[src/rtl/sdram_rw_scheduler.sv]
// sdram_rw_scheduler: burst-level write/read scheduler for an SDRAM arbiter.
// Raises write/read burst triggers from FIFO fill levels, counts granted
// beats, advances row/column addresses, alternates sides fairly and keeps
// reads from overtaking writes.
// Optional feature macro: PINGPONG_BUFFER_EN (two-bank frame ping-pong).
module sdram_rw_scheduler #(
  parameter int unsigned BURST_LEN      = 8,
  parameter int unsigned COL_W          = 9,
  parameter int unsigned ROW_W          = 13,
  parameter int unsigned ROWS_PER_FRAME = 16,
  parameter int unsigned FIFO_AW        = 9
) (
  input  logic               sysclk_100M,
  input  logic               rst,
  input  logic               enable,
  input  logic [FIFO_AW:0]   wfifo_level,
  input  logic [FIFO_AW:0]   rfifo_level,
  input  logic               write_data_vld,
  input  logic               read_data_vld,
  output logic               write_trig,
  output logic               read_trig,
  output logic [ROW_W-1:0]   wr_row,
  output logic [COL_W-1:0]   wr_col,
  output logic [1:0]         wr_bank,
  output logic [ROW_W-1:0]   rd_row,
  output logic [COL_W-1:0]   rd_col,
  output logic [1:0]         rd_bank,
  output logic               frame_wr_done,
  output logic               frame_rd_done,
  output logic               busy,
  output logic               err
);

  localparam int unsigned LVL_W  = FIFO_AW + 1;
  localparam int unsigned BEAT_W = $clog2(BURST_LEN) + 1;
  localparam logic [LVL_W-1:0]  WR_THR    = LVL_W'(BURST_LEN);
  localparam logic [LVL_W-1:0]  RD_THR    = LVL_W'((1 << FIFO_AW) - BURST_LEN);
  localparam logic [COL_W-1:0]  COL_STEP  = COL_W'(BURST_LEN);
  localparam logic [ROW_W-1:0]  ROW_LAST  = ROW_W'(ROWS_PER_FRAME - 1);
  localparam logic [BEAT_W-1:0] BEAT_LAST = BEAT_W'(BURST_LEN - 1);

  typedef enum logic [2:0] {
    S_IDLE     = 3'd0,
    S_WR_REQ   = 3'd1,
    S_WR_BURST = 3'd2,
    S_RD_REQ   = 3'd3,
    S_RD_BURST = 3'd4
  } state_t;

  state_t            r_state;
  state_t            w_next_state;
  logic              r_write_trig;
  logic              r_read_trig;
  logic              r_busy;
  logic              w_write_trig_d;
  logic              w_read_trig_d;
  logic              w_busy_d;
  logic [BEAT_W-1:0] r_beat;
  logic              r_last_wr;
  logic              r_err;
  logic [ROW_W-1:0]  r_wr_row;
  logic [COL_W-1:0]  r_wr_col;
  logic [ROW_W-1:0]  r_rd_row;
  logic [COL_W-1:0]  r_rd_col;
  logic              r_frame_wr_done;
  logic              r_frame_rd_done;

  logic              w_wr_elig;
  logic              w_rd_elig;
  logic              w_rd_avail;
  logic              w_beat_last;
  logic              w_wr_fin;
  logic              w_rd_fin;
  logic              w_in_wr;
  logic              w_in_rd;
  logic              w_err_evt;
  logic [COL_W-1:0]  w_wr_col_nxt;
  logic [COL_W-1:0]  w_rd_col_nxt;
  logic              w_wr_col_wrap;
  logic              w_rd_col_wrap;
  logic              w_wr_frame_end;
  logic              w_rd_frame_end;

  assign w_in_wr     = (r_state == S_WR_REQ) || (r_state == S_WR_BURST);
  assign w_in_rd     = (r_state == S_RD_REQ) || (r_state == S_RD_BURST);
  assign w_beat_last = (r_beat == BEAT_LAST);
  assign w_wr_fin    = (r_state == S_WR_BURST) && write_data_vld && w_beat_last;
  assign w_rd_fin    = (r_state == S_RD_BURST) && read_data_vld && w_beat_last;
  assign w_err_evt   = (write_data_vld && !w_in_wr) || (read_data_vld && !w_in_rd);

  assign w_wr_elig   = (wfifo_level >= WR_THR);
  assign w_rd_elig   = (rfifo_level <= RD_THR) && w_rd_avail;

  assign w_wr_col_nxt   = r_wr_col + COL_STEP;
  assign w_rd_col_nxt   = r_rd_col + COL_STEP;
  assign w_wr_col_wrap  = (w_wr_col_nxt == '0);
  assign w_rd_col_wrap  = (w_rd_col_nxt == '0);
  assign w_wr_frame_end = w_wr_fin && w_wr_col_wrap && (r_wr_row == ROW_LAST);
  assign w_rd_frame_end = w_rd_fin && w_rd_col_wrap && (r_rd_row == ROW_LAST);

  // State register plus registered trigger/busy outputs
  always_ff @(posedge sysclk_100M) begin
    if (rst) begin
      r_state      <= S_IDLE;
      r_write_trig <= 1'b0;
      r_read_trig  <= 1'b0;
      r_busy       <= 1'b0;
    end else begin
      r_state      <= w_next_state;
      r_write_trig <= w_write_trig_d;
      r_read_trig  <= w_read_trig_d;
      r_busy       <= w_busy_d;
    end
  end

  // Next-state logic: fair arbitration in IDLE, beat-driven burst exit
  always_comb begin
    w_next_state = r_state;
    case (r_state)
      S_IDLE: begin
        if (enable) begin
          if (w_wr_elig && w_rd_elig) begin
            w_next_state = r_last_wr ? S_RD_REQ : S_WR_REQ;
          end else if (w_wr_elig) begin
            w_next_state = S_WR_REQ;
          end else if (w_rd_elig) begin
            w_next_state = S_RD_REQ;
          end
        end
      end
      S_WR_REQ:   if (write_data_vld) w_next_state = S_WR_BURST;
      S_WR_BURST: if (w_wr_fin)       w_next_state = S_IDLE;
      S_RD_REQ:   if (read_data_vld)  w_next_state = S_RD_BURST;
      S_RD_BURST: if (w_rd_fin)       w_next_state = S_IDLE;
      default:                        w_next_state = S_IDLE;
    endcase
  end

  // Output decode from next state, registered in the state register block
  always_comb begin
    w_write_trig_d = 1'b0;
    w_read_trig_d  = 1'b0;
    w_busy_d       = 1'b0;
    w_write_trig_d = (w_next_state == S_WR_REQ);
    w_read_trig_d  = (w_next_state == S_RD_REQ);
    w_busy_d       = (w_next_state != S_IDLE);
  end

  // Beat counter: first matching word in REQ is beat 1
  always_ff @(posedge sysclk_100M) begin
    if (rst) begin
      r_beat <= '0;
    end else if ((r_state == S_WR_REQ && write_data_vld) ||
                 (r_state == S_RD_REQ && read_data_vld)) begin
      r_beat <= BEAT_W'(1);
    end else if ((r_state == S_WR_BURST && write_data_vld) ||
                 (r_state == S_RD_BURST && read_data_vld)) begin
      r_beat <= w_beat_last ? '0 : r_beat + BEAT_W'(1);
    end
  end

  // Fairness flag and sticky protocol error
  always_ff @(posedge sysclk_100M) begin
    if (rst) begin
      r_last_wr <= 1'b0;
      r_err     <= 1'b0;
    end else begin
      if (w_wr_fin) begin
        r_last_wr <= 1'b1;
      end else if (w_rd_fin) begin
        r_last_wr <= 1'b0;
      end
      if (w_err_evt) begin
        r_err <= 1'b1;
      end
    end
  end

  // Write address advance and frame-end pulse
  always_ff @(posedge sysclk_100M) begin
    if (rst) begin
      r_wr_col        <= '0;
      r_wr_row        <= '0;
      r_frame_wr_done <= 1'b0;
    end else begin
      r_frame_wr_done <= w_wr_frame_end;
      if (w_wr_fin) begin
        r_wr_col <= w_wr_col_nxt;
        if (w_wr_col_wrap) begin
          r_wr_row <= (r_wr_row == ROW_LAST) ? '0 : r_wr_row + ROW_W'(1);
        end
      end
    end
  end

  // Read address advance and frame-end pulse
  always_ff @(posedge sysclk_100M) begin
    if (rst) begin
      r_rd_col        <= '0;
      r_rd_row        <= '0;
      r_frame_rd_done <= 1'b0;
    end else begin
      r_frame_rd_done <= w_rd_frame_end;
      if (w_rd_fin) begin
        r_rd_col <= w_rd_col_nxt;
        if (w_rd_col_wrap) begin
          r_rd_row <= (r_rd_row == ROW_LAST) ? '0 : r_rd_row + ROW_W'(1);
        end
      end
    end
  end

`ifdef PINGPONG_BUFFER_EN
  logic       r_frame_ready;
  logic [1:0] r_wr_bank;
  logic [1:0] r_rd_bank;
  logic [1:0] r_done_bank;
  logic       w_rd_frame_start;

  // A read frame starts when burst 1 of the frame is requested
  assign w_rd_frame_start = (r_state == S_IDLE) && (w_next_state == S_RD_REQ) &&
                            (r_rd_row == '0) && (r_rd_col == '0);
  assign w_rd_avail = r_frame_ready || (r_rd_row != '0) || (r_rd_col != '0);

  // Bank ping-pong: writers swap banks per frame, readers follow the last full frame
  always_ff @(posedge sysclk_100M) begin
    if (rst) begin
      r_frame_ready <= 1'b0;
      r_wr_bank     <= 2'd0;
      r_rd_bank     <= 2'd0;
      r_done_bank   <= 2'd0;
    end else begin
      if (w_wr_frame_end) begin
        r_wr_bank     <= {1'b0, ~r_wr_bank[0]};
        r_done_bank   <= r_wr_bank;
        r_frame_ready <= 1'b1;
      end else if (w_rd_frame_start) begin
        r_frame_ready <= 1'b0;
      end
      if (w_rd_frame_start) begin
        r_rd_bank <= r_done_bank;
      end
    end
  end

  assign wr_bank = r_wr_bank;
  assign rd_bank = r_rd_bank;
`else
  localparam int unsigned AV_W = ROW_W + COL_W;
  logic [AV_W-1:0] r_avail;

  assign w_rd_avail = (r_avail != '0);

  // Bursts written but not yet read
  always_ff @(posedge sysclk_100M) begin
    if (rst) begin
      r_avail <= '0;
    end else if (w_wr_fin && !w_rd_fin) begin
      r_avail <= r_avail + AV_W'(1);
    end else if (w_rd_fin && !w_wr_fin) begin
      r_avail <= r_avail - AV_W'(1);
    end
  end

  assign wr_bank = 2'd0;
  assign rd_bank = 2'd0;
`endif

  assign write_trig    = r_write_trig;
  assign read_trig     = r_read_trig;
  assign busy          = r_busy;
  assign err           = r_err;
  assign wr_row        = r_wr_row;
  assign wr_col        = r_wr_col;
  assign rd_row        = r_rd_row;
  assign rd_col        = r_rd_col;
  assign frame_wr_done = r_frame_wr_done;
  assign frame_rd_done = r_frame_rd_done;

endmodule

[config.mk]
export PLATFORM = ihp-sg13g2
export DESIGN_NAME = sdram_rw_scheduler
export DESIGN_NICKNAME = d
export VERILOG_FILES = /design/src/rtl/sdram_rw_scheduler.sv
export SDC_FILE = /design/constraint.sdc
export NUM_CORES = 1
export LEC_CHECK = 0
export CORE_ASPECT_RATIO = 0.9
export CORE_UTILIZATION = 60
export DETAILED_ROUTE_END_ITERATION = 12
export DONT_BUFFER_PORTS = 1
export PLACE_DENSITY_LB_ADDON = 0.05
export SLEW_MARGIN = 20
export SYNTH_ARGS = -nofsm -noshare
export SYNTH_HDL_FRONTEND = slang
export SYNTH_SLANG_ARGS = --single-unit
[constraint.sdc]
create_clock -name sysclk_100M -period 2.05 [get_ports sysclk_100M]
set_clock_uncertainty 0.15 [all_clocks]
set_input_delay 0.205 -clock sysclk_100M [delete_from_list [all_inputs] [get_ports sysclk_100M]]
set_output_delay 0.205 -clock sysclk_100M [all_outputs]
set_load 0.01 [all_outputs]
Word-level counts from Yosys, hierarchy flattened

Cells that the tools add are included.

Input bits: 25
Output and inout port bits: 54
Word-level logic and storage cells: 88
Register bits: 80

Equality and inequality tests: 9
Muxes and demuxes: 19
$lt $le $gt $ge: 2
Add/sub/neg operators: 7
Reduce and logical (&&, ||, !) cells: 36

Operators by type and width:

| cell                  | count |
|---|---|
| $mux 22               | 2 |
| $add 13x1->13 const B | 2 |
| $eq 13x4->1 const B   | 2 |
| $mux 13               | 2 |
| $mux 3                | 8 |
| $add 22x1->22 const B | 1 |
| $reduce_bool 22->1    | 1 |
| $sub 22x1->22 const B | 1 |
| $add 9x4->9 const B   | 2 |
| $logic_not 9->1       | 2 |
| $logic_and 1x1->1     | 16 |
| $pmux 3 s5            | 1 |
| $ge 10x4->1 const B   | 1 |
| $le 10x9->1 const B   | 1 |
| $eq 3x2->1 const B    | 3 |
| $eq 3x1->1 const B    | 2 |
| $reduce_bool 2->1     | 3 |
| $logic_or 1x1->1      | 5 |
| $add 4x1->4 const B   | 1 |
| $eq 4x3->1 const B    | 1 |
| $logic_not 1->1       | 4 |
| $mux 1                | 4 |
| $mux 4                | 1 |
| $reduce_and 2->1      | 2 |
| 5 further kinds       | 5 |

Longest topological paths before layout

Gate-level depths: netlist (run 1).

Word-level depth: 8
Depth in mapped cells: 9
Depth with buffers taken out: 6

Worst setup path after synthesis (run 1)

Ideal clock, no wire load.

Path type: reg2reg
From: register r_avail[1]
To: register r_avail[21]
Library setup time: 0.122 ns
Stages on the path, launching flop included: 10
Required time: 1.778 ns
Buffers on the path: 3
Clock period less this slack: 1.703 ns
Arrival: 1.431 ns
Path slack: 0.347 ns
Cell sequence: dfrbpq_1 > buf_16 > nand3_1 > buf_4 > or4_1 > buf_4 > nor4_2 > nand3_1 > a221oi_1 > mux2_1

Word-level cells in the longest chain between the ends: 3
Elaborated cells between the ends (all ways): 4
Those cells by class: add/sub (2); mux (2)

Ends and longest elaborated chain:

| what                   | line | RTL |
|---|---|---|
| from (decl)            | 250  | `logic [AV_W-1:0] r_avail;` |
| from (signal assigned) | 259  | `r_avail <= r_avail + AV_W'(1);` |
| from (signal assigned) | 261  | `r_avail <= r_avail - AV_W'(1);` |
| $sub 22x1->22          | 261  |  |
| $mux 22                | 260  | `end else if (w_rd_fin && !w_wr_fin) begin` |
| $mux 22 *              | 258  | `end else if (w_wr_fin && !w_rd_fin) begin` |

Every way passes the cells marked *; elsewhere a longest branch is shown, timed or not. The select of a mux whose other input is x is not followed.
A chain may end at the register's enable or synchronous reset.

Worst setup path after layout (run 1)

From: register r_state[1]
To: register r_wr_row[9] (netlist: wr_row[9])

Word-level cells in the longest chain between the ends: 4

Ends and longest elaborated chain:

| what                           | line | RTL |
|---|---|---|
| from (decl)                    | 50   | `state_t r_state;` |
| from (signal assigned)         | 109  | `r_state <= w_next_state;` |
| $eq 3x2->1                     | 87   | `assign w_wr_fin = (r_state == S_WR_BURST) && write_data_vld && w_beat_last;` |
| $logic_and 1x1->1 (2 in a row) | 87   |  |
| $reduce_and 2->1 (no line)     | -    |  |
| to (signal assigned)           | 190  | `r_wr_row <= (r_wr_row == ROW_LAST) ? '0 : r_wr_row + ROW_W'(1);` |
| to (decl)                      | 61   | `logic [ROW_W-1:0] r_wr_row;` |

Every way passes these cells.

==> impl_metrics.py, run 1 <==
metrics = {
    "run_status": {
        "outcome": "finished with violations",
        "violations": "max-fanout violations",
    },
    "route": {
        "highest_layer": "Metal4",
        "ant_nets": 0,
        "wl_um": 13100,
        "drc_errors": 0,
        "avgRoutedWirePerCell_um": 22.4,
        "metal2Wirelength_um": 6880,
        "drt_iter0_drc": 323,
        "metal4_length_um": 312,
        "dr_wl_metal3_um": 5930,
        "vias": 3421,
        "first_pass_iters": 4,
        "drt-vias-per-instance": 5.83,
    },
    "die": {
        "rows": 28,
        "die_w_um": 157,
        "start_util_pct": 62.4,
        "ios": 79,
        "fp.dieArea_sq_mm": 0.0226,
        "dieHeight_um": 144,
        "taps": 0,
        "coreArea_sq_mm": 0.0128,
    },
    "sta": {
        "rsz0062_at_grt": "false",
        "tns_ps": 0,
        "hold_viol_final": 0,
        "worst_pin_slew_ps": 327,
        "slew_headroom_pct": 86.9,
        "slew_violations": 0,
        "drv_fanout": 1,
        "fmax_mhz": 557,
        "min_period_over_period_pct": 87.6,
        "hold_slack_ps": 3.92,
        "post-route-min-period_ps": 1800,
        "finalSetupViolCount": 0,
    },
    "final_layout": {
        "final_cell_mix": "87 x nor2_1, 74 x dfrbpq_1, 74 x tiehi",
        "fillCellCount": 631,
        "synthToLayoutAreaGrowth_pct": 8.61,
        "seq_area_sq_mm": 0.00363,
        "multi_input_area_sq_mm": 0.00368,
        "drive_gt1_share_pct": 4.09,
        "fin_area_sq_mm": 0.00867,
        "final_common_cell": "nor2_1",
        "num-nets-final": 608,
        "diodes": 0,
    },
    "place": {
        "place.gp.congestion": 0.530,
        "place_area_sq_mm": 0.00809,
        "portBuffers": 0,
        "dp_hpwl_um": 9400,
    },
    "worst_setup_path": {
        "r2r_slack_ps": 250,
        "worstPathRequired_ps": 2110,
        "end_kind": "flop",
        "start_kind": "flop",
        "arrival_ps": 1860,
        "crit_type": "flop to flop",
        "worst-path-max-fanout": 8,
        "timing.rr.end": "wr_row[9]$_SDFFE_PP0P_",
        "rr_worst_depth": 7,
        "r2r_start": "r_state[1]$_SDFF_PP0_",
    },
    "grt": {
        "grt_pass1_vias": 3335,
        "gr-total-overflow": 0,
        "grt_max_degree": 75,
        "grt_pass1_wl_um": 20600,
        "grt_usage_pct": 7.75,
        "antenna_found_initial": 0,
    },
    "synthesis": {
        "syn_avg_cell_area_sq_um": 16.0,
        "synth_area_leaders": "dfrbpq_1 45%, nor2_1 7.9%, xor2_1 6.4%",
        "syn_area_sq_mm": 0.00798,
        "yosys_warnings": 1,
        "yosysSeqAreaShare_pct": 45.4,
        "synth_seq_cells": 74,
        "yosys.area.top_type_share_pct": 45.4,
        "yosys.area.top_type": "dfrbpq_1",
        "synthCells": 499,
        "synth_ff_type": "dfrbpq_1",
        "synthDistinctLibCells": 35,
    },
    "worst_hold_path": {
        "hold_path_class": "input port to flop",
        "holdPathEnd": "r_state[0]$_SDFF_PP0_",
        "hold_path_depth": 4,
        "hold_start": "enable",
    },
    "cts": {
        "cts_setup_buffers": 0,
        "clkTransAtPathRegs_ps": 30,
        "htreeDepth": 4,
        "cts_tree": "done",
        "insertion_delay_ps": 340,
        "clock_sinks": 74,
        "clockBufferDepth": 2,
        "numCtsBuffers": 17,
        "cts_root_buf": "buf_4",
        "holdBufCountCts": 4,
        "ctsResizeCount": 0,
    },
    "power": {
        "max-vdd-ir-drop_uv": 3930,
        "power.leakage_nw": 294,
        "p_per_area_mw_per_mm2": 351,
    },
    "job": {
        "drv_cap": 0,
    },
}
==> registers in the layout (all words and copies together) (netlist names) <==
signal,count
r_beat,4
r_last_wr,1
rd_col,6
frame_wr_done,1
rd_row,13
write_trig,1
r_avail,22
err,1
r_state,3
wr_col,6
busy,1
frame_rd_done,1
read_trig,1
wr_row,13
==> worst max path at each step <==
stage	cells after the start	slack, ps	to	start
after floorplan	9	350	r_avail[21]$_SDFFE_PP0P_	r_avail[1]$_SDFFE_PP0P_
after global placement	7	330	wr_row[9]$_SDFFE_PP0P_	r_state[1]$_SDFF_PP0_
after detailed placement	7	260	wr_row[12]$_SDFFE_PP0P_	r_state[1]$_SDFF_PP0_
after CTS	3	190	write_trig$_SDFF_PP0_	rst
after global routing	7	70	wr_row[12]$_SDFFE_PP0P_	r_state[1]$_SDFF_PP0_
final	7	250	wr_row[9]$_SDFFE_PP0P_	r_state[1]$_SDFF_PP0_
==> synthesized netlist by cell type, types with 9 or more instances <==
cell and count:
buf_1 28, nor2_1 87, o21ai_1 10, nand3_1 24
inv_1 11, dfrbpq_1 74, a22oi_1 10, and2_1 16
xnor2_1 20, nor3_1 24, nand2_1 33, a21oi_1 23
nor4_1 18, nand4_1 9, xor2_1 35
==> worst max-delay path: stages, from the launching register on <==
cell      delay (ps)
dfrbpq_1         270
nand3b_1         170
or4_1            250
buf_1            170
nor4_2           280
nand4_1          190
xor2_1           130
nor2_1            60
==> through the flow <==
step / power [mW] / std cells / utilization, % / worst slack, ps
2_1_floorplan: 2.06 / 581 / - / 347
3_3_place_gp: 2.04 / 547 / 63.2 / 327
3_5_place_dp: 2.05 / 547 / 63.2 / 263
4_1_cts: 3.05 / 574 / 67.0 / 186
5_1_grt: 3.14 / 587 / 67.7 / 68.6
6_report: 3.04 / 587 / 67.7 / 254
==> kinds of logic (layout without fill, tap and decap cells) <==
logic type | count (synthesis) | after routing | synth area share (%)
AO/OA/AOI/OAI | 47 | 47 | 5.79
buffers and inverters | 60 | 66 | 8.32
multiplexers | 8 | 8 | 1.82
flip-flops | 74 | 74 | 45.4
other | 2 | 84 | 0.182
AND/OR/NAND/NOR | 253 | 253 | 28.5
XOR/XNOR | 55 | 55 | 10.0
==> routing by layer <==
layer   global-route usage [%]  vias to the layer above
Metal4                       0                        0
Metal5                       0                        -
Metal2                    19.0                     1525
Metal1                       -                     1830
Metal3                    12.6                       66
==> report_power, final <==
group | total (mW) | internal (mW) | switching, mW
Combinational | 0.0789 | 0.0239 | 0.0550
Clock | 0.989 | 0.597 | 0.392
Sequential | 1.98 | 1.97 | 0.00878
Total | 3.04 | 2.59 | 0.455
==> area by class of cell <==
cell class | count | area share, %
Timing Repair Buffer | 31 | 3.06
Sequential cell | 74 | 41.8
Clock inverter | 6 | 0.377
Clock buffer | 17 | 4.52
Tie cell | 84 | 7.03
Inverter | 12 | 0.774
Multi-Input combinational cell | 363 | 42.4
(Power assumes the default switching activity.)
==> run 2, diff against run 1 <==
==> constraint.sdc (replaced) <==
create_clock -name sysclk_100M -period 2.05 [get_ports sysclk_100M]
set_clock_uncertainty 0.15 [all_clocks]
set_input_delay 0.41 -clock sysclk_100M [delete_from_list [all_inputs] [get_ports sysclk_100M]]
set_output_delay 0.41 -clock sysclk_100M [all_outputs]
set_load 0.01 [all_outputs]
==> run 2 against run 1 <==
Against the previous run: the flow finishes with violations (negative hold slack, max-fanout violations); cell count is 2.0% lower; non-clock buffer count is 12 lower; die area stayed put; sequential power barely moved; power fell by 0.83%; global-route usage about the same; critical path depth unchanged; fmax shrank 0.76%; via count fell by 2.1%; cell area down 0.86%.
==> impl_metrics.py, run 2 (synthesis gave the netlist of run 1 again) <==
metrics = {
    "worst_setup_path": {
        "crit_start": "r_state[1]$_SDFF_PP0_",
        "slowest_delay_ps": 290,
        "worstPathRequired_ps": 2100,
        "start_kind": "flop",
        "crit_cells": 7,
        "slowest_stage": "or4_1",
        "rr_worst_depth": 7,
        "crit_type": "flop to flop",
        "cp_num_buf_inv": 1,
        "timing.rr.end": "wr_row[9]$_SDFFE_PP0P_",
        "worst-path-max-fanout": 8,
        "critPathTopFamily": "simple AND/OR/NAND/NOR gates",
        "r2r_start": "r_state[1]$_SDFF_PP0_",
        "end_kind": "flop",
        "endpoint": "wr_row[9]$_SDFFE_PP0P_",
        "arrival_ps": 1860,
        "r2r_slack_ps": 240,
        "path_cells": "nand3b_1 -> or4_1 -> buf_2 -> nor4_2 -> nand4_1 -> xor2_1 -> nor2_1",
    },
    "power": {
        "internal_power_mw": 2.58,
        "swShare_pct": 14.4,
        "p_per_area_mw_per_mm2": 351,
        "p_comb_share_pct": 2.1,
        "p_switching_mw": 0.434,
        "power.leakage_nw": 304,
        "seq_power_share_pct": 65.5,
        "p_clk_share_pct": 32.5,
        "max-vdd-ir-drop_uv": 4710,
    },
    "place": {
        "place.gp.congestion": 0.529,
        "portBuffers": 0,
        "dp_hpwl_um": 9240,
    },
    "sta": {
        "worst_pin_slew_ps": 308,
        "finalSetupViolCount": 0,
        "hold_slack_ps": -5.28,
        "fmax_mhz": 552,
        "min_period_over_period_pct": 88.3,
        "hold_viol_final": 3,
        "slew_headroom_pct": 87.7,
        "rsz0062_at_grt": "false",
        "slew_violations": 0,
        "tns_ps": 0,
        "post-route-min-period_ps": 1810,
        "drv_fanout": 2,
    },
    "die": {
        "dieHeight_um": 144,
        "coreArea_sq_mm": 0.0128,
        "start_util_pct": 62.4,
        "ios": 79,
        "rows": 28,
        "die_w_um": 157,
        "fp.dieArea_sq_mm": 0.0226,
        "taps": 0,
    },
    "route": {
        "drt_iter0_drc": 184,
        "first_pass_iters": 4,
        "vias": 3350,
        "avgRoutedWirePerCell_um": 21.9,
        "ant_nets": 0,
        "drc_errors": 0,
        "wl_um": 12600,
        "drt-vias-per-instance": 5.83,
    },
    "grt": {
        "grt_usage_pct": 7.73,
        "grt_pass1_vias": 3407,
        "antenna_found_initial": 0,
        "grt_pass1_wl_um": 21000,
        "gr-total-overflow": 0,
        "grt_max_degree": 75,
    },
    "final_layout": {
        "drive_gt1_share_pct": 4.35,
        "regMostFlops": "r_avail",
        "diodes": 0,
        "fillCellCount": 610,
        "final_common_cell": "nor2_1",
        "synthToLayoutAreaGrowth_pct": 7.68,
        "final_cell_mix": "87 x nor2_1, 74 x dfrbpq_1, 74 x tiehi",
        "num-nets-final": 596,
        "largest_reg_flops": 22,
    },
    "cts": {
        "clockBufferDepth": 2,
        "cts_root_buf": "buf_4",
        "ctsResizeCount": 0,
        "insertion_delay_ps": 330,
        "cts_tree": "done",
        "numCtsBuffers": 17,
        "holdBufCountCts": 1,
        "clock_sinks": 74,
        "htreeDepth": 4,
        "clkTransAtPathRegs_ps": 30,
        "cts_setup_buffers": 0,
    },
    "job": {
        "drv_cap": 0,
    },
    "run_status": {
        "outcome": "finished with violations",
        "violations": "negative hold slack, max-fanout violations",
    },
    "worst_hold_path": {
        "hold_path_class": "input port to flop",
    },
}
[run 2: layer usage]
layer   share of wire [%]  routed length (um)  vias to the layer above  track usage [%]
Metal4                1.8                 224                        0           0.0585
Metal2                 51                6440                     1482             17.9
Metal1                  -                   -                     1800                -
Metal5                  0                   0                        -                0
Metal3                 47                5930                       68             13.3
[run 2: final cells by class]
type	count	area, sq um	area share, %
multi-input cells	363	3680	42.8
clock buffers	17	392	4.56
clock inverters	6	32.7	0.380
flip-flops and latches	74	3630	42.2
inverters	12	67.1	0.781
repair buffers	19	191	2.22
tie cells	84	610	7.09
[run 2: worst min-delay path by stage]
stage / from / endpoint / depth (start not counted) / slack (ps)
after floorplan: r_beat[3]$_SDFFE_PP0P_ / r_beat[3]$_SDFFE_PP0P_ / 2 / 100
after global placement: r_beat[3]$_SDFFE_PP0P_ / r_beat[3]$_SDFFE_PP0P_ / 2 / 110
after detailed placement: r_beat[3]$_SDFFE_PP0P_ / r_beat[3]$_SDFFE_PP0P_ / 2 / 110
after CTS: rst / wr_row[6]$_SDFFE_PP0P_ / 1 / 8
after global routing: rst / r_state[0]$_SDFF_PP0_ / 1 / 3
final: rst / wr_col[6]$_SDFFE_PP0P_ / 1 / -5
[run 2: metrics by stage]
step	power [mW]	area, sq um	setup WS [ps]	utilization (%)	std cells
after floorplan	2.06	8580	293	-	581
after global placement	2.05	8110	206	63.3	548
after detailed placement	2.05	8110	141	63.3	548
after CTS	3.03	8550	247	66.8	572
after global routing	3.12	8600	65.0	67.1	575
final	3.02	8600	240	67.1	575
[run 2: power groups by stage]
stage / Combinational (mW) / Sequential, mW / Clock, mW
finish: 0.0619 / 1.98 / 0.980
detailed placement: 0.0503 / 2.00 / 0
global placement: 0.0493 / 2.00 / 0
floorplan: 0.0675 / 1.99 / 0
CTS: 0.0519 / 1.98 / 1.01
global route: 0.0735 / 1.98 / 1.07
==> run 3, diff against run 2 <==
Settings changed: CTS_BUF_LIST set to sg13g2_buf_8.
==> run 3 against run 2 <==
Against the previous run: the run ends with max-fanout violations unresolved; flip-flop and latch count unchanged; global-route usage is essentially flat; via count is 0.39% lower; combinational power decreased by 13%.
==> impl_metrics.py, run 3 (synthesis gave the netlist of run 1 again) <==
metrics = {
    "run_status": {
        "outcome": "finished with violations",
        "violations": "max-fanout violations",
    },
    "grt": {
        "grt_usage_pct": 7.71,
        "grt_pass1_wl_um": 20900,
        "grt_pass1_vias": 3399,
        "antenna_found_initial": 0,
        "grtUsagemetal3_pct": 13.3,
        "grt_max_degree": 75,
        "busiest_layer": "Metal2",
        "metal4_usage_pct": 0.0585,
        "gr-total-overflow": 0,
        "gr-usage-metal2_pct": 17.9,
    },
    "worst_setup_path": {
        "crit_type": "flop to flop",
        "worstPathRequired_ps": 2000,
        "end_kind": "flop",
        "start_kind": "flop",
        "arrival_ps": 1750,
        "worst-path-max-fanout": 8,
    },
    "final_layout": {
        "synthToLayoutAreaGrowth_pct": 6.98,
        "finish.utilization_pct": 66.7,
        "largest_reg_flops": 22,
        "regMostFlops": "r_avail",
        "diodes": 0,
        "final_common_cell": "nor2_1",
        "fin_area_sq_mm": 0.00854,
        "num-nets-final": 592,
        "final_cells": 571,
        "drive_gt1_share_pct": 4.38,
        "final_cell_mix": "87 x nor2_1, 74 x dfrbpq_1, 74 x tiehi",
    },
    "power": {
        "max-vdd-ir-drop_uv": 15600,
        "seq_power_share_pct": 65.4,
        "finalPower_mw": 3.02,
        "power.leakage_nw": 305,
        "p_switching_mw": 0.428,
        "p_per_area_mw_per_mm2": 354,
        "swShare_pct": 14.2,
        "internal_power_mw": 2.60,
        "p_clk_share_pct": 32.8,
        "p_comb_share_pct": 1.8,
    },
    "sta": {
        "slew_violations": 0,
        "worst_pin_slew_ps": 312,
        "post-route-min-period_ps": 1810,
        "rsz0062_at_grt": "false",
        "hold_viol_final": 0,
        "fmax_mhz": 554,
        "tns_ps": 0,
        "worst_slack_ps": 245,
        "slew_headroom_pct": 87.5,
        "finalSetupViolCount": 0,
        "hold_slack_ps": 97.5,
        "drv_fanout": 1,
        "min_period_over_period_pct": 88.1,
    },
    "route": {
        "drt-vias-per-instance": 5.84,
        "vias": 3337,
        "ant_nets": 0,
        "drc_errors": 0,
        "drt_iter0_drc": 193,
        "avgRoutedWirePerCell_um": 21.8,
        "wl_um": 12400,
        "first_pass_iters": 4,
    },
    "die": {
        "taps": 0,
        "ios": 79,
        "rows": 28,
        "dieHeight_um": 144,
        "coreArea_sq_mm": 0.0128,
        "start_util_pct": 62.4,
        "die_w_um": 157,
        "fp.dieArea_sq_mm": 0.0226,
    },
    "job": {
        "drv_cap": 0,
    },
    "cts": {
        "htreeDepth": 4,
        "numCtsBuffers": 17,
        "ctsResizeCount": 0,
        "clockBufferDepth": 2,
        "cts_tree": "done",
        "clkTransAtPathRegs_ps": 30,
        "cts_root_buf": "buf_8",
        "holdBufCountCts": 0,
        "insertion_delay_ps": 220,
        "cts_setup_buffers": 0,
        "clock_sinks": 74,
    },
    "place": {
        "place_inst": 548,
        "portBuffers": 0,
        "dp_hpwl_um": 9240,
        "place_area_sq_mm": 0.00811,
        "place.gp.congestion": 0.529,
        "place_ws_ps": 141,
    },
    "worst_hold_path": {
        "hold_path_class": "input port to flop",
    },
}
## run 3: per-layer routing
| metal | wire length (um) | vias up |
|---|---|---|
| Metal5 | 0 | - |
| Metal4 | 194 | 0 |
| Metal3 | 5870 | 56 |
| Metal2 | 6370 | 1487 |
| Metal1 | - | 1794 |
## run 3: layout make-up
cell class | count | area [sq um]
clock buffers | 17 | 401
clock inverters | 6 | 32.7
fillers | 620 | 4260
inverters | 12 | 67.1
multi-input cells | 363 | 3680
flip-flops and latches | 74 | 3630
tie cells | 84 | 610
repair buffers | 15 | 125
## run 3: path summary, 6_finish.rpt
kind / from / endpoint / slack, ps / cells past startpoint
max: r_state[1]$_SDFF_PP0_ / wr_row[9]$_SDFFE_PP0P_ / 240 / 7
min: rst / busy$_SDFF_PP0_ / 100 / 1
max reg2reg: r_state[1]$_SDFF_PP0_ / wr_row[9]$_SDFFE_PP0P_ / 240 / 7
min reg2reg: r_beat[3]$_SDFFE_PP0P_ / r_beat[3]$_SDFFE_PP0P_ / 120 / 2
## run 3: critical path, cell delays in order, from the launching register on
cell,delay (ps)
dfrbpq_1,260
nand3b_1,170
or4_1,290
buf_2,160
nor4_2,270
nand4_1,180
xor2_1,130
nor2_1,70
## run 3: power by group through the flow
stage | Clock (mW) | Sequential [mW] | Combinational (mW)
after CTS | 1.02 | 1.98 | 0.0507
after detailed placement | 0 | 2.00 | 0.0503
after global placement | 0 | 2.00 | 0.0493
final | 0.993 | 1.98 | 0.0539
after global routing | 1.08 | 1.98 | 0.0645
after floorplan | 0 | 1.99 | 0.0675
